`config.mk`:
```
export PLATFORM = asap7
export DESIGN_NAME = board_ws2812_driver
export DESIGN_NICKNAME = d
export VERILOG_FILES = /design/src/rtl/board_ws2812_driver.sv
export SDC_FILE = /design/constraint.sdc
export NUM_CORES = 1
export LEC_CHECK = 0
export BUFFER_PORTS_ARGS = -buffer_cell BUFx2_ASAP7_75t_R
export CAP_MARGIN = 20
export CORE_ASPECT_RATIO = 0.6
export CORE_MARGIN = 1
export CORE_UTILIZATION = 64
export CORNER = WC
export DETAILED_ROUTE_END_ITERATION = 10
export GPL_ROUTABILITY_DRIVEN = 0
export PLACE_DENSITY = 0.91
export SLEW_MARGIN = 20
export SYNTH_ARGS = -nofsm -noshare
export SYNTH_HDL_FRONTEND = slang
export SYNTH_SLANG_ARGS = --single-unit
```
`constraint.sdc`:
```
# times in ps, capacitances in fF
create_clock -name clk -period 1580 [get_ports clk]
set_clock_uncertainty 10 [all_clocks]
set_input_delay 474 -clock clk [delete_from_list [all_inputs] [get_ports clk]]
set_output_delay 474 -clock clk [all_outputs]
set_load 5 [all_outputs]
```
`src/rtl/board_ws2812_driver.sv`:
```
// board_ws2812_driver
//   Renders the 8x8 life board onto a chained WS2812-style LED matrix.
//   On an accepted start the board is snapshotted. Each cell becomes a 24-bit
//   GRB word: ON_COLOR if the cell is alive, 0 if it is dead. The 64 words are
//   sent MSB first using single-wire NRZ bit cells. The line is then held low
//   for the latch period.
//
//   Optional feature (compile-time macro SERPENTINE_EN):
//     When defined, odd rows are read right-to-left so that boustrophedon-wired
//     matrices display correctly. When undefined, pixels follow linear order.
//
// Ports:
//   clk        in   system clock, rising edge
//   rst_n      in   asynchronous active-low reset
//   board[63:0] in  cell states, cell (r,c) = board[r*8+c]
//   start      in   frame request, honoured only while ready=1
//   ready      out  high while idle
//   frame_done out  one-cycle pulse on the last latch cycle
//   dout       out  registered serial LED data
module board_ws2812_driver #(
  parameter int          T0H_CYCLES   = 4,
  parameter int          T1H_CYCLES   = 8,
  parameter int          BIT_CYCLES   = 15,
  parameter int          RESET_CYCLES = 600,
  parameter logic [23:0] ON_COLOR     = 24'h001000
) (
  input  logic        clk,
  input  logic        rst_n,
  input  logic [63:0] board,
  input  logic        start,
  output logic        ready,
  output logic        frame_done,
  output logic        dout
);

  localparam int MAX_CYC = (BIT_CYCLES > RESET_CYCLES) ? BIT_CYCLES : RESET_CYCLES;
  localparam int CW      = (MAX_CYC > 1) ? $clog2(MAX_CYC) : 1;

  localparam logic [CW-1:0] BIT_LAST   = CW'(BIT_CYCLES - 1);
  localparam logic [CW-1:0] RESET_LAST = CW'(RESET_CYCLES - 1);
  localparam logic [CW-1:0] T0H_LEN    = CW'(T0H_CYCLES);
  localparam logic [CW-1:0] T1H_LEN    = CW'(T1H_CYCLES);

  generate
    if (!((T0H_CYCLES > 0) && (T0H_CYCLES < T1H_CYCLES) &&
          (T1H_CYCLES < BIT_CYCLES) && (RESET_CYCLES >= 1))) begin : g_bad_timing
      $error("board_ws2812_driver: need 0 < T0H < T1H < BIT_CYCLES and RESET_CYCLES >= 1");
    end
  endgenerate

  typedef enum logic [1:0] {
    IDLE  = 2'd0,
    SEND  = 2'd1,
    LATCH = 2'd2
  } state_t;

  state_t      state_q,  state_d;
  logic [63:0] shadow_q, shadow_d;
  logic [5:0]  pix_q,    pix_d;
  logic [4:0]  bit_q,    bit_d;
  logic [CW-1:0] cyc_q,  cyc_d;
  logic        dout_q,   dout_d;
  logic        ready_q,  ready_d;
  logic        done_q,   done_d;

  logic [5:0]  cell_idx;
  logic        bit_val;
  logic [CW-1:0] high_len;

  // Next-state logic. The bit counter counts up 0..23 and the transmitted
  // bit index is 23 - bit, which gives MSB-first order (G, then R, then B).
  // The registered outputs are derived from the *next* counters so that they
  // line up with the counter values of the cycle in which they are visible.
  always_comb begin
    state_d  = state_q;
    shadow_d = shadow_q;
    pix_d    = pix_q;
    bit_d    = bit_q;
    cyc_d    = cyc_q;

    case (state_q)
      IDLE: begin
        if (start) begin
          shadow_d = board;
          pix_d    = '0;
          bit_d    = '0;
          cyc_d    = '0;
          state_d  = SEND;
        end
      end
      SEND: begin
        if (cyc_q == BIT_LAST) begin
          cyc_d = '0;
          if (bit_q == 5'd23) begin
            bit_d = '0;
            // The pixel counter parks at 63 rather than wrapping into a 65th pixel.
            if (pix_q == 6'd63) begin
              state_d = LATCH;
            end else begin
              pix_d = pix_q + 6'd1;
            end
          end else begin
            bit_d = bit_q + 5'd1;
          end
        end else begin
          cyc_d = cyc_q + 1'b1;
        end
      end
      LATCH: begin
        if (cyc_q == RESET_LAST) begin
          cyc_d   = '0;
          state_d = IDLE;
        end else begin
          cyc_d = cyc_q + 1'b1;
        end
      end
      default: begin
        state_d = IDLE;
      end
    endcase

`ifdef SERPENTINE_EN
    // Odd rows (pix[3] set) run right-to-left on a boustrophedon matrix.
    cell_idx = {pix_d[5:3], pix_d[2:0] ^ {3{pix_d[3]}}};
`else
    cell_idx = pix_d;
`endif

    bit_val  = shadow_d[cell_idx] & ON_COLOR[5'd23 - bit_d];
    high_len = bit_val ? T1H_LEN : T0H_LEN;

    dout_d  = (state_d == SEND) && (cyc_d < high_len);
    ready_d = (state_d == IDLE);
    done_d  = (state_d == LATCH) && (cyc_d == RESET_LAST);
  end

  // Single state register. Reset drops dout immediately and discards any
  // frame in progress.
  always_ff @(posedge clk or negedge rst_n) begin
    if (!rst_n) begin
      state_q  <= IDLE;
      shadow_q <= '0;
      pix_q    <= '0;
      bit_q    <= '0;
      cyc_q    <= '0;
      dout_q   <= 1'b0;
      ready_q  <= 1'b1;
      done_q   <= 1'b0;
    end else begin
      state_q  <= state_d;
      shadow_q <= shadow_d;
      pix_q    <= pix_d;
      bit_q    <= bit_d;
      cyc_q    <= cyc_d;
      dout_q   <= dout_d;
      ready_q  <= ready_d;
      done_q   <= done_d;
    end
  end

  assign dout       = dout_q;
  assign ready      = ready_q;
  assign frame_done = done_q;

endmodule
```
# Word level (Yosys, flattened, before mapping)
# Memory sizes are Yosys's and may differ from the RTL's.
# Cells that the tools add are included.
[totals] memories=1 in_bits=67 wordCells=55 rom_bits=32 out_inout_bits=3 regBits=90
[op_classes] addsub=4 n_bitwise=1 muxes=25 n_reduce_logical=4 magnitude_cmp=3 eq_ne=9
[mem_list] name="(name not given)" words=32 word_bits=1 rd=1 rd_ports_with_merged_regs=0 write_ports=0 line_no="129" rtl="bit_val = shadow_d[cell_idx] & ON_COLOR[5'd23 - bit_d];"
[ops] op="$mux 64" count=2
[ops] op="$mux 10" count=3
[ops] op="$pmux 10 s3" count=1
[ops] op="$mux 6" count=4
[ops] op="$eq 10x10->1 const B" count=2
[ops] op="$mux 5" count=3
[ops] op="$pmux 6 s2" count=1
[ops] op="$add 10x1->10 const B" count=1
[ops] op="$eq 10x4->1 const B" count=1
[ops] op="$lt 10x4->1" count=1
[ops] op="$mux 2" count=5
[ops] op="$pmux 5 s2" count=1
[ops] op="$lt 6x7->1 const B" count=1
[ops] op="$add 6x1->6 const B" count=1
[ops] op="$bmux 1 s6" count=1
[ops] op="$eq 6x6->1 const B" count=1
[ops] op="$lt 5x6->1 const B" count=1
[ops] op="$pmux 2 s3" count=1
[ops] op="$add 5x1->5 const B" count=1
[ops] op="$eq 5x5->1 const B" count=1
[ops] op="$sub 5x5->5 const A" count=1
[ops] op="$eq 2x1->1 const B" count=2
[ops] op="$eq 2x2->1 const B" count=2
[ops] op="$logic_not 2->1" count=2
[ops] op="4 further kinds" count=6

# Logic depth before layout (Yosys ltp)
# Gate-level depths: netlist of the first run.
[logic_depth] ltp_word=11 ltp_mapped=15 ltp_nobuf=11

# Least setup slack after synthesis of the first run
# Ideal clock, no wire load.
[synth_timing] path_kind="input to register" from="input port start" to="register dout_q (netlist: dout)" arrival_ps=921.6 t_required_ps=1535.8 n_path_buf=3 cell_stages=12 slack_ps=614.2 cell_sequence="INVx1 > OR2x2 > BUFx2 > BUFx3 > BUFx2 > NAND2x1 > OAI21x1 > OA211x2 > AOI211x1 > OA31x2 > OA31x2 > AO22x2"
[synth_between] elab_chain_len=9 word_cells_on_any_way=20 classes_between="add/sub: 1; order compare: 1; eq/ne: 1; mux: 14; bitwise: 1; reduce/logical: 1; memory: 1"
[synth_rtl] element="start, declared" line_no="30" rtl="input logic start,"
[synth_rtl] element="$mux 5" line_no="83" rtl="if (start) begin"
[synth_rtl] element="$pmux 5 s2" line_no="81" rtl="case (state_q)"
[synth_rtl] element="$sub 5x5->5" line_no="129"
[synth_rtl] element="$mem_v2 32x1"
[synth_rtl] element="$mux 1 (not written as such)" line_no="129"
[synth_rtl] element="$and 1x1->1" line_no="129"
[synth_rtl] element="$mux 4" line_no="130" rtl="high_len = bit_val ? T1H_LEN : T0H_LEN;"
[synth_rtl] element="$lt 10x4->1" line_no="132" rtl="dout_d = (state_d == SEND) && (cyc_d < high_len);"
[synth_rtl] element="$logic_and 1x1->1 (*)" line_no="132"
[synth_rtl] element="net dout_d" line_no="62" rtl="logic dout_q, dout_d;"
[synth_rtl] element="end signal, assigned" line_no="155" rtl="dout_q <= dout_d;"
[synth_rtl] element="end, declared" line_no="62"
# Mark *: on every way through the listed nets, which the timed path passes. The rest lies on a longest branch. The select of a mux whose other input is x is not followed.

# Worst setup path in the final report of the first run
[layout_timing] from="input port start" to="register dout_q (netlist: dout)"
[layout_between] word_cells_on_any_way=20 classes_between="add/sub: 1; order compare: 1; eq/ne: 1; mux: 14; bitwise: 1; reduce/logical: 1; memory: 1"
[layout_lines] element="$mux 6" line_no="83"
[layout_lines] element="$pmux 6 s2" line_no="81"
[layout_lines] element="net cell_idx[0]" line_no="66" rtl="logic [5:0] cell_idx;"
[layout_lines] element="$bmux 1 s6" line_no="129"
[layout_lines] element="$mux 1 (not written as such)" line_no="129"
[layout_lines] element="$and 1x1->1" line_no="129"
[layout_lines] element="$mux 4" line_no="130"
[layout_lines] element="$lt 10x4->1" line_no="132"
[layout_lines] element="$logic_and 1x1->1" line_no="132"
[layout_lines] element="net dout_d" line_no="62"
# The timed path passes the listed nets, and every way through them passes these cells. The select of a mux whose other input is x is not followed.

==> flow_summary.yaml, run 1 <==
detailed_routing:
  drc: 0
  wl_per_cell_um: 2.22
  drt_iter0_drc: 199
  dr.pass1.iters: 4
  vias_per_cell: 7.93
  ant_nets: 0
  wl_um: 1650
  vias: 5892
clock_tree:
  cts.clk_slew.worst_paths_ps: 37
  numCtsBuffers: 9
  cts_hold_buf: 0
  cts_buffer_depth: 2
  ctsResizeCount: 0
  cts_tree: "done"
  clock_sinks: 90
  cts-root-buf: "BUFx4"
  ctsHtreeMaxLevel: 3
  postCtsSetupBuffers: 0
  clock_latency_ps: 94
yosys:
  ys_warn_count: 1
  yosysMostFrequentCell: "DFFASRHQNx1"
  synth_area_leaders: "DFFASRHQNx1, OA21x2, NAND2x1"
  synth_flop_cell: "DFFASRHQNx1"
  synthCells: 545
  synth_top_area_cell: "DFFASRHQNx1"
  ys_ff_latch: 90
  synth.distinct_cells: 51
  seq_area_frac_synth_pct: 43.7
  avgSynthCellArea_um2: 0.143
  syn_area_um2: 78.1
  synth-async-reset-ratio_pct: 100
  synth_common_cells: "DFFASRHQNx1, OA21x2, NAND2x1"
  synth_top_area_share_pct: 43.7
global_route:
  grt_pass1_wl_um: 2590
  grt_usage_pct: 11.8
  grt_max_degree: 61
  grt_pass1_vias: 5045
  grt_overflow: 0
power_and_ir_drop:
  power_density_nw_per_um2: 1900
  p_comb_share_pct: 35.8
  p_clk_share_pct: 18.9
  internal-power_uw: 110
  swShare_pct: 32.8
  p_seq_share_pct: 45.4
  power_leakage_nw: 859
  switchingPower_uw: 54.3
  ir_worst_vdd_mv: 0.694
timing:
  slew_violations: 0
  clock.fmax_mhz: 935
  fin_crit_ps: 1069
  rsz0062_at_grt: "no"
  setup_viol: 0
  fin_setup_tns_ps: 0
  hold_viol: 0
  finalWorstSetupSlack_ps: 511
  tightestPinTransition_ps: 238
  fin_crit_sh_pct: 67.7
  relSlewSlack_pct: 25.6
floorplan:
  die_y_um: 10.6
  ioPinCount: 70
  die_area_um2: 172
  start_util_pct: 65.7
  core_area_um2: 119
  num_rows: 31
  die_x_um: 16.3
layout:
  nets: 745
  num-fill-cells: 591
  area_delta_synth_final_pct: 11.6
  drive_gt1_share_pct: 35.1
  multi_input_area_um2: 38.0
  regArea_um2: 34.1
  instances_no_fill: 743
  antenna_cells: 0
flow_run:
  drv_cap: 0
place:
  placedCellCount: 729
  dp_slack_ps: 432
  io_buffer_count: 69
  dpl.hpwl_um: 1260
worst_setup_path:
  endpoint_kind: "register"
  crit_arrival_ps: 1146
  required_ps: 1657
  crit_fanout: 20
  path_class: "input port to register"
  start_kind: "input port"
hold_path:
  worstHoldPathType: "register to register"
outcome:
  status: "finished clean"
-- final cells by class --
cell class                 instances  share of cell area, %
clock buffer                      13                   1.84
clock inverter                     1                 0.0836
inverter                          49                   2.57
multi-input combinational        364                   43.5
sequential                        90                   39.1
tap                               62                   2.07
tie                               90                   4.51
timing repair buffer              74                   6.25
-- layout by cell type (no fill, tap or decap), drive strengths merged, types with 3 or more instances in the layout --
cell,n
AO22,3
OAI21,19
NAND3,3
OR2,8
NOR2,9
NAND2,81
AO21,23
OA31,3
OR3,12
BUF,87
OA211,10
AND2,21
AND3,24
AOI21,5
OR4,15
DFFASRHQN,90
AO221,11
OA33,3
OR5,3
OA21,82
TIEHI,90
OAI22,3
AND4,9
INV,50
OA22,3
-- per-layer routing --
metal | vias to the layer above | wire length (um) | GRT usage, %
M1 | 2067 | - | -
M2 | 3134 | 569 | 31.9
M3 | 632 | 695 | 19.8
M4 | 51 | 346 | 4.59
M5 | 8 | 32 | 2.06
M6 | 0 | 4 | 0
M7 | - | 0 | 0
-- cells by family after synthesis --
family,count (synthesis),share of synthesized area (%)
other cells,1,0.0560
simple gates,188,22.6
buf+inv,90,7.67
flops,90,43.7
compound gates,175,25.8
xor+xnor,1,0.205
-- worst max-delay path, cell delays in order --
cell     delay, ps
BUFx2           27
AND3x1         100
AOI21x1         34
BUFx2           71
NAND2x1        121
INVx2           62
AO21x1          49
OA221x2         56
OR3x1           50
OA211x2         51
AO22x2          41
-- power groups by stage --
stage,registers (mW),clock network [mW],logic [mW]
after floorplan,0.0735,0,0.0531
after global placement,0.0759,0,0.0572
after detailed placement,0.0762,0,0.0583
after CTS,0.0749,0.0316,0.0586
after global routing,0.0757,0.0332,0.0617
final,0.0751,0.0312,0.0593
-- stage by stage --
stage | total power, mW | area [um^2] | utilization (%) | hold WS [ps]
after CTS | 0.165 | 87.2 | 73.4 | 86.6
after global routing | 0.171 | 87.2 | 73.4 | 89.3
after floorplan | 0.127 | 82.0 | - | 82.9
after global placement | 0.133 | 85.5 | 71.9 | 86.4
final | 0.166 | 87.2 | 73.4 | 86.6
after detailed placement | 0.135 | 85.5 | 71.9 | 87.0
-- flip-flops by register name, indices dropped and copies added (netlist names) --
name and flops:
bit_q 5, cyc_q 10, dout 1, frame_done 1, pix_q 6, ready 1
shadow_q 64, state_q 2
-- worst paths after layout --
check	slack, ps	cells past startpoint	endpoint	startpoint
worst max-delay path	511	11	dout$_DFF_PN0_	start
worst min-delay path	87	2	shadow_q[39]$_DFF_PN0_	shadow_q[39]$_DFF_PN0_
worst max register to register	708	11	dout$_DFF_PN0_	cyc_q[0]$_DFF_PN0_
worst min register to register	87	2	shadow_q[39]$_DFF_PN0_	shadow_q[39]$_DFF_PN0_
max in group asynchronous	946	2	shadow_q[24]$_DFF_PN0_	rst_n
min in group asynchronous	405	1	shadow_q[33]$_DFF_PN0_	rst_n
Note: power is estimated with default switching activity, not from simulation.
==> inputs of run 2 (changes only) <==
--- a/config.mk
+++ b/config.mk
@@ -9,11 +9,11 @@
 export CAP_MARGIN = 20
 export CORE_ASPECT_RATIO = 0.6
 export CORE_MARGIN = 1
-export CORE_UTILIZATION = 64
+export CORE_UTILIZATION = 54
 export CORNER = WC
 export DETAILED_ROUTE_END_ITERATION = 10
 export GPL_ROUTABILITY_DRIVEN = 0
-export PLACE_DENSITY = 0.91
+export PLACE_DENSITY = 0.82
 export SLEW_MARGIN = 20
 export SYNTH_ARGS = -nofsm -noshare
 export SYNTH_HDL_FRONTEND = slang
==> constraint.sdc (replaced) <==
# times in ps, capacitances in fF
create_clock -name clk -period 900 [get_ports clk]
set_clock_uncertainty 10 [all_clocks]
set_input_delay 270 -clock clk [delete_from_list [all_inputs] [get_ports clk]]
set_output_delay 270 -clock clk [all_outputs]
set_load 5 [all_outputs]
==> run 2 against run 1 <==
  * First-iteration DRC count decreased by 6.0%
  * Register-to-register slack got worse by 560 ps
  * Final area increased by 1.6%
  * Clock power increased by 88%
  * Highest routed layer is now M5
  * Critical endpoint unchanged
  * Worst hold slack improved by 0.69 ps
==> flow_summary.yaml, run 2 (synthesized netlist as in run 1, its figures left out) <==
clock_tree:
  cts_buffer_depth: 2
  cts_tree: "done"
  clock_latency_ps: 95
  cts.clk_slew.worst_paths_ps: 43
  postCtsSetupBuffers: 0
  ctsResizeCount: 0
  clock_sinks: 90
  cts_hold_buf: 0
  numCtsBuffers: 9
  ctsHtreeMaxLevel: 3
  cts-root-buf: "BUFx4"
worst_setup_path:
  required_ps: 959
  rr_endpoint: "dout$_DFF_PN0_"
  reg2regPathDepth: 11
  crit_fanout: 13
  path_cells: "INVx1 -> AND4x1 -> AND3x1 -> AOI21x1 -> NAND2x2 -> INVx4 -> OA211x2 -> AOI211x1 -> OA31x2 -> OA31x2 -> AO22x2"
  cpPeakStageDelay_ps: 130
  crit_top_cell: "OA31x2"
  slowest_stage: "DFFASRHQNx1"
  start_kind: "register"
  r2r_start: "bit_q[2]$_DFF_PN0_"
  reg2reg_slack_ps: 149
  startpoint: "bit_q[2]$_DFF_PN0_"
  path_class: "register to register"
  crit_arrival_ps: 810
  endpoint_kind: "register"
power_and_ir_drop:
  internal-power_uw: 194
  swShare_pct: 33.9
  power_density_nw_per_um2: 3330
  p_clk_share_pct: 19.9
  p_comb_share_pct: 35.4
  switchingPower_uw: 99.9
  p_seq_share_pct: 44.7
  power_leakage_nw: 886
  ir_worst_vdd_mv: 1.44
hold_path:
  worstHoldPathType: "register to register"
  worstHoldStart: "shadow_q[47]$_DFF_PN0_"
  min_to: "shadow_q[47]$_DFF_PN0_"
  min_delay_path_depth: 2
detailed_routing:
  dr.pass1.iters: 4
  drt_iter0_drc: 187
  drc: 0
  ant_nets: 0
  vias_per_cell: 7.73
  wl_um: 1650
  wl_per_cell_um: 2.19
  vias: 5841
flow_run:
  drv_cap: 0
floorplan:
  die_x_um: 17.5
  die_y_um: 11.3
  ioPinCount: 70
  start_util_pct: 54.9
  core_area_um2: 142
  num_rows: 34
  die_area_um2: 198
global_route:
  grt_max_degree: 71
  grt_pass1_wl_um: 2560
  grt_overflow: 0
  grt_usage_pct: 10.2
  grt_pass1_vias: 4979
timing:
  slew_violations: 0
  relSlewSlack_pct: 45.0
  setup_viol: 0
  tightestPinTransition_ps: 176
  fin_crit_ps: 751
  hold_viol: 0
  rsz0062_at_grt: "no"
  fin_setup_tns_ps: 0
  fin_crit_sh_pct: 83.5
  clock.fmax_mhz: 1330
layout:
  final_util_pct: 62.2
  layout_common_cells: "DFFASRHQNx1, TIEHIx1, OA21x2, NAND2x1, BUFx2"
  area_delta_synth_final_pct: 13.4
  num-fill-cells: 721
  top_regs: "shadow_q (64), cyc_q (10), pix_q (6)"
  drive_gt1_share_pct: 35.8
  multi_input_area_um2: 38.0
  nets: 750
  regMostFlops: "shadow_q"
  antenna_cells: 0
  largest_register_ffs: 64
  regArea_um2: 34.1
place:
  dpl.hpwl_um: 1260
  io_buffer_count: 69
outcome:
  status: "finished clean"
==> run 2: changes by cell type in the layout (fill, tap and decap cells not counted) <==
| cell | change |
|---|---|
| BUFx6f | +3 |
| INVx5 | +3 |
| BUFx10 | -2 |
| BUFx3 | -2 |
| BUFx8 | +2 |
| BUFx12f | +1 |
| BUFx16f | +1 |
| BUFx2 | +1 |
| INVx3 | -1 |
| INVx4 | +1 |
==> run 2: worst max path at each step <==
stage	endpoint	slack [ps]	cells past startpoint
final	dout$_DFF_PN0_	149	11
after global routing	dout$_DFF_PN0_	128	11
after CTS	dout$_DFF_PN0_	156	11
after detailed placement	dout$_DFF_PN0_	92	12
after global placement	dout$_DFF_PN0_	101	11
after floorplan	dout$_DFF_PN0_	138	12
==> run 2: layer usage <==
metal  part of all wire, %  routed length [um]  GRT usage (%)
M2                      38                 627           28.9
M6                       0                   0              0
M5                     2.1                  35           1.99
M7                       0                   0              0
M4                      19                 319           3.72
M3                      41                 670           16.3
==> run 2: power by group through the flow <==
stage / clock network, mW / logic, mW / registers (mW)
after CTS: 0.0588 / 0.103 / 0.131
after global routing: 0.0615 / 0.109 / 0.133
final: 0.0586 / 0.104 / 0.132
after floorplan: 0 / 0.0928 / 0.129
after detailed placement: 0 / 0.103 / 0.134
after global placement: 0 / 0.101 / 0.133
==> run 2: through the flow <==
step	hold WS (ps)	total power [mW]	instance area, um^2	instances	setup WS, ps
2_1_floorplan	82.9	0.222	82.0	634	138
3_3_place_gp	87.5	0.234	86.1	738	101
3_5_place_dp	87.7	0.236	86.1	738	92.1
4_1_cts	87.8	0.293	88.0	754	156
5_1_grt	90.9	0.304	88.6	756	128
6_report	87.2	0.295	88.6	756	149
==> run 2: critical path: cells and delay by family, from the launching register on <==
| family | cells | cell delay, ps |
|---|---|---|
| AO/OA/AOI/OAI | 6 | 285 |
| flip-flops | 1 | 130 |
| buffers and inverters | 2 | 76 |
| AND/OR/NAND/NOR | 3 | 219 |
==> run 2: area by class of cell <==
type	instances	share of cell area [%]
Tap cell	68	2.24
Sequential cell	90	38.5
Timing Repair Buffer	79	7.28
Inverter	49	2.54
Clock inverter	4	0.445
Multi-Input combinational cell	364	42.9
Clock buffer	12	1.66
Tie cell	90	4.45
==> inputs of run 3 (changes only) <==
==> constraint.sdc (replaced) <==
# times in ps, capacitances in fF
create_clock -name clk -period 690 [get_ports clk]
set_clock_uncertainty 10 [all_clocks]
set_input_delay 207 -clock clk [delete_from_list [all_inputs] [get_ports clk]]
set_output_delay 207 -clock clk [all_outputs]
set_load 5 [all_outputs]
==> run 3 against run 2 <==
  * Die area is the same
  * Sequential cell count stayed put
  * Sequential share of layout area down 1.7 points
  * Final cell count up 6.9%
  * Maximum frequency increased by 10%
  * Clock power rose by 23%
  * Critical path type unchanged
  * Sequential power grew 27%
  * Register-to-register slack worse by 140 ps
  * Core utilization rose by 2.8 points
  * Largest power group unchanged
  * Via count increased by 2.9%
  * Global-route usage up 0.50 points
==> flow_summary.yaml, run 3 (synthesized netlist as in run 1, its figures left out) <==
detailed_routing:
  wl_um: 1710
  drt_iter0_drc: 242
  dr.pass1.iters: 4
  dr_wl_m4_um: 338
  drc: 0
  route.m3.wl_um: 713
  wl_per_cell_um: 2.12
  ant_nets: 0
  wl_m2_um: 619
  vias_per_cell: 7.44
  vias: 6008
timing:
  rsz0062_at_grt: "no"
  slew_violations: 0
  clock.fmax_mhz: 1470
  relSlewSlack_pct: 35.4
  hold_viol: 0
  fin_crit_sh_pct: 98.8
  fin_setup_tns_ps: 0
  fin_crit_ps: 682
  setup_viol: 0
  tightestPinTransition_ps: 207
hold_path:
  worstHoldPathType: "register to register"
  min_to: "shadow_q[32]$_DFF_PN0_"
  min_delay_path_depth: 3
  worstHoldStart: "shadow_q[32]$_DFF_PN0_"
layout:
  final_util_pct: 65.1
  nets: 802
  layout_common_cells: "BUFx2, DFFASRHQNx1, TIEHIx1, OA21x2, NAND2x1"
  area_delta_synth_final_pct: 18.5
  top_regs: "shadow_q (64), cyc_q (10), pix_q (6)"
  antenna_cells: 0
  regArea_um2: 34.1
  multi_input_area_um2: 38.0
  largest_register_ffs: 64
  regMostFlops: "shadow_q"
  layout_commonest_cell: "BUFx2"
  num-fill-cells: 702
  drive_gt1_share_pct: 40.4
floorplan:
  ioPinCount: 70
  core_area_um2: 142
  die_area_um2: 198
  die_x_um: 17.5
  die_y_um: 11.3
  num_rows: 34
  start_util_pct: 54.9
clock_tree:
  clock_latency_ps: 96
  cts_buffer_depth: 2
  cts_tree: "done"
  clock_sinks: 90
  cts-root-buf: "BUFx4"
  cts_hold_buf: 0
  numCtsBuffers: 9
  ctsHtreeMaxLevel: 3
  cts.clk_slew.worst_paths_ps: 43
worst_setup_path:
  crit_arrival_ps: 765
  r2r_start: "cyc_q[0]$_DFF_PN0_"
  endpoint_kind: "register"
  start_kind: "register"
  reg2regPathDepth: 11
  path_class: "register to register"
  rr_endpoint: "dout$_DFF_PN0_"
  required_ps: 773
  reg2reg_slack_ps: 8
  crit_fanout: 6
flow_run:
  drv_cap: 0
power_and_ir_drop:
  ir_worst_vdd_mv: 1.64
  power_leakage_nw: 973
  power_uw: 391
  power_density_nw_per_um2: 4230
global_route:
  grt_pass1_vias: 5308
  grt_max_degree: 47
  grt_pass1_wl_um: 2690
  grt_usage_pct: 10.7
  grt_overflow: 0
place:
  dpl.hpwl_um: 1350
  io_buffer_count: 69
outcome:
  status: "finished clean"
## run 3: cell types whose count changed in the layout (fill, tap and decap cells not counted), sizes merged
cell     delta
BUF        +50
CKINVDC     +1
INV         +1
## run 3: metal layers
layer / track usage (%) / up-vias / share of wire [%]
M7: 0 / - / 0
M1: - / 2183 / -
M4: 4.32 / 49 / 20
M2: 29.3 / 3189 / 36
M6: 0 / 0 / 0
M3: 17.7 / 587 / 42
M5: 2.09 / 0 / 2.3
## run 3: worst max path at each step
stage,start,cells after the start,slack (ps),endpoint
after floorplan,start,12,4,dout$_DFF_PN0_
after global placement,start,12,-15,dout$_DFF_PN0_
after detailed placement,start,12,-21,dout$_DFF_PN0_
after CTS,cyc_q[0]$_DFF_PN0_,10,0.4,dout$_DFF_PN0_
after global routing,cyc_q[0]$_DFF_PN0_,11,2,dout$_DFF_PN0_
final,cyc_q[0]$_DFF_PN0_,11,8,dout$_DFF_PN0_
## run 3: layout make-up
cell class	instances	area share (%)
sequential	90	36.9
clock buffer	10	1.21
tie	90	4.25
clock inverter	6	0.851
tap	68	2.14
timing repair buffer	131	11.2
inverter	49	2.43
multi-input combinational	364	41.0
## run 3: what timing repair did
item / 4_1_cts / 5_1_grt
setup buffers: 0 / 4
resized for setup: 0 / 1
setup endpoints to repair: 0 / 1
## run 3: critical path: stages (launching register included)
cell and delay (ps):
DFFASRHQNx1 125, BUFx3 47, INVx3 14, OR4x2 67, OR5x1 76, AND2x2 35
AO22x2 55, AND2x4 39, OA211x2 54, OR4x1 58, OA211x2 57, AO22x2 40
## run 3: stage by stage
stage / std cells / cell area (um^2) / hold WS (ps) / worst slack, ps
2_1_floorplan: 634 / 82.0 / 82.9 / 4.13
3_3_place_gp: 788 / 90.3 / 85.9 / -14.7
3_5_place_dp: 788 / 90.3 / 86.9 / -21.2
4_1_cts: 804 / 92.2 / 86.2 / 0.406
5_1_grt: 808 / 92.6 / 90.4 / 1.75
6_report: 808 / 92.6 / 87.3 / 7.94
## run 3: where the power goes
group / switching [mW] / internal (mW) / total (mW)
combinational: 0.0735 / 0.0783 / 0.152
sequential: 0.0177 / 0.149 / 0.167
clock: 0.0448 / 0.0274 / 0.0722
total: 0.136 / 0.254 / 0.391
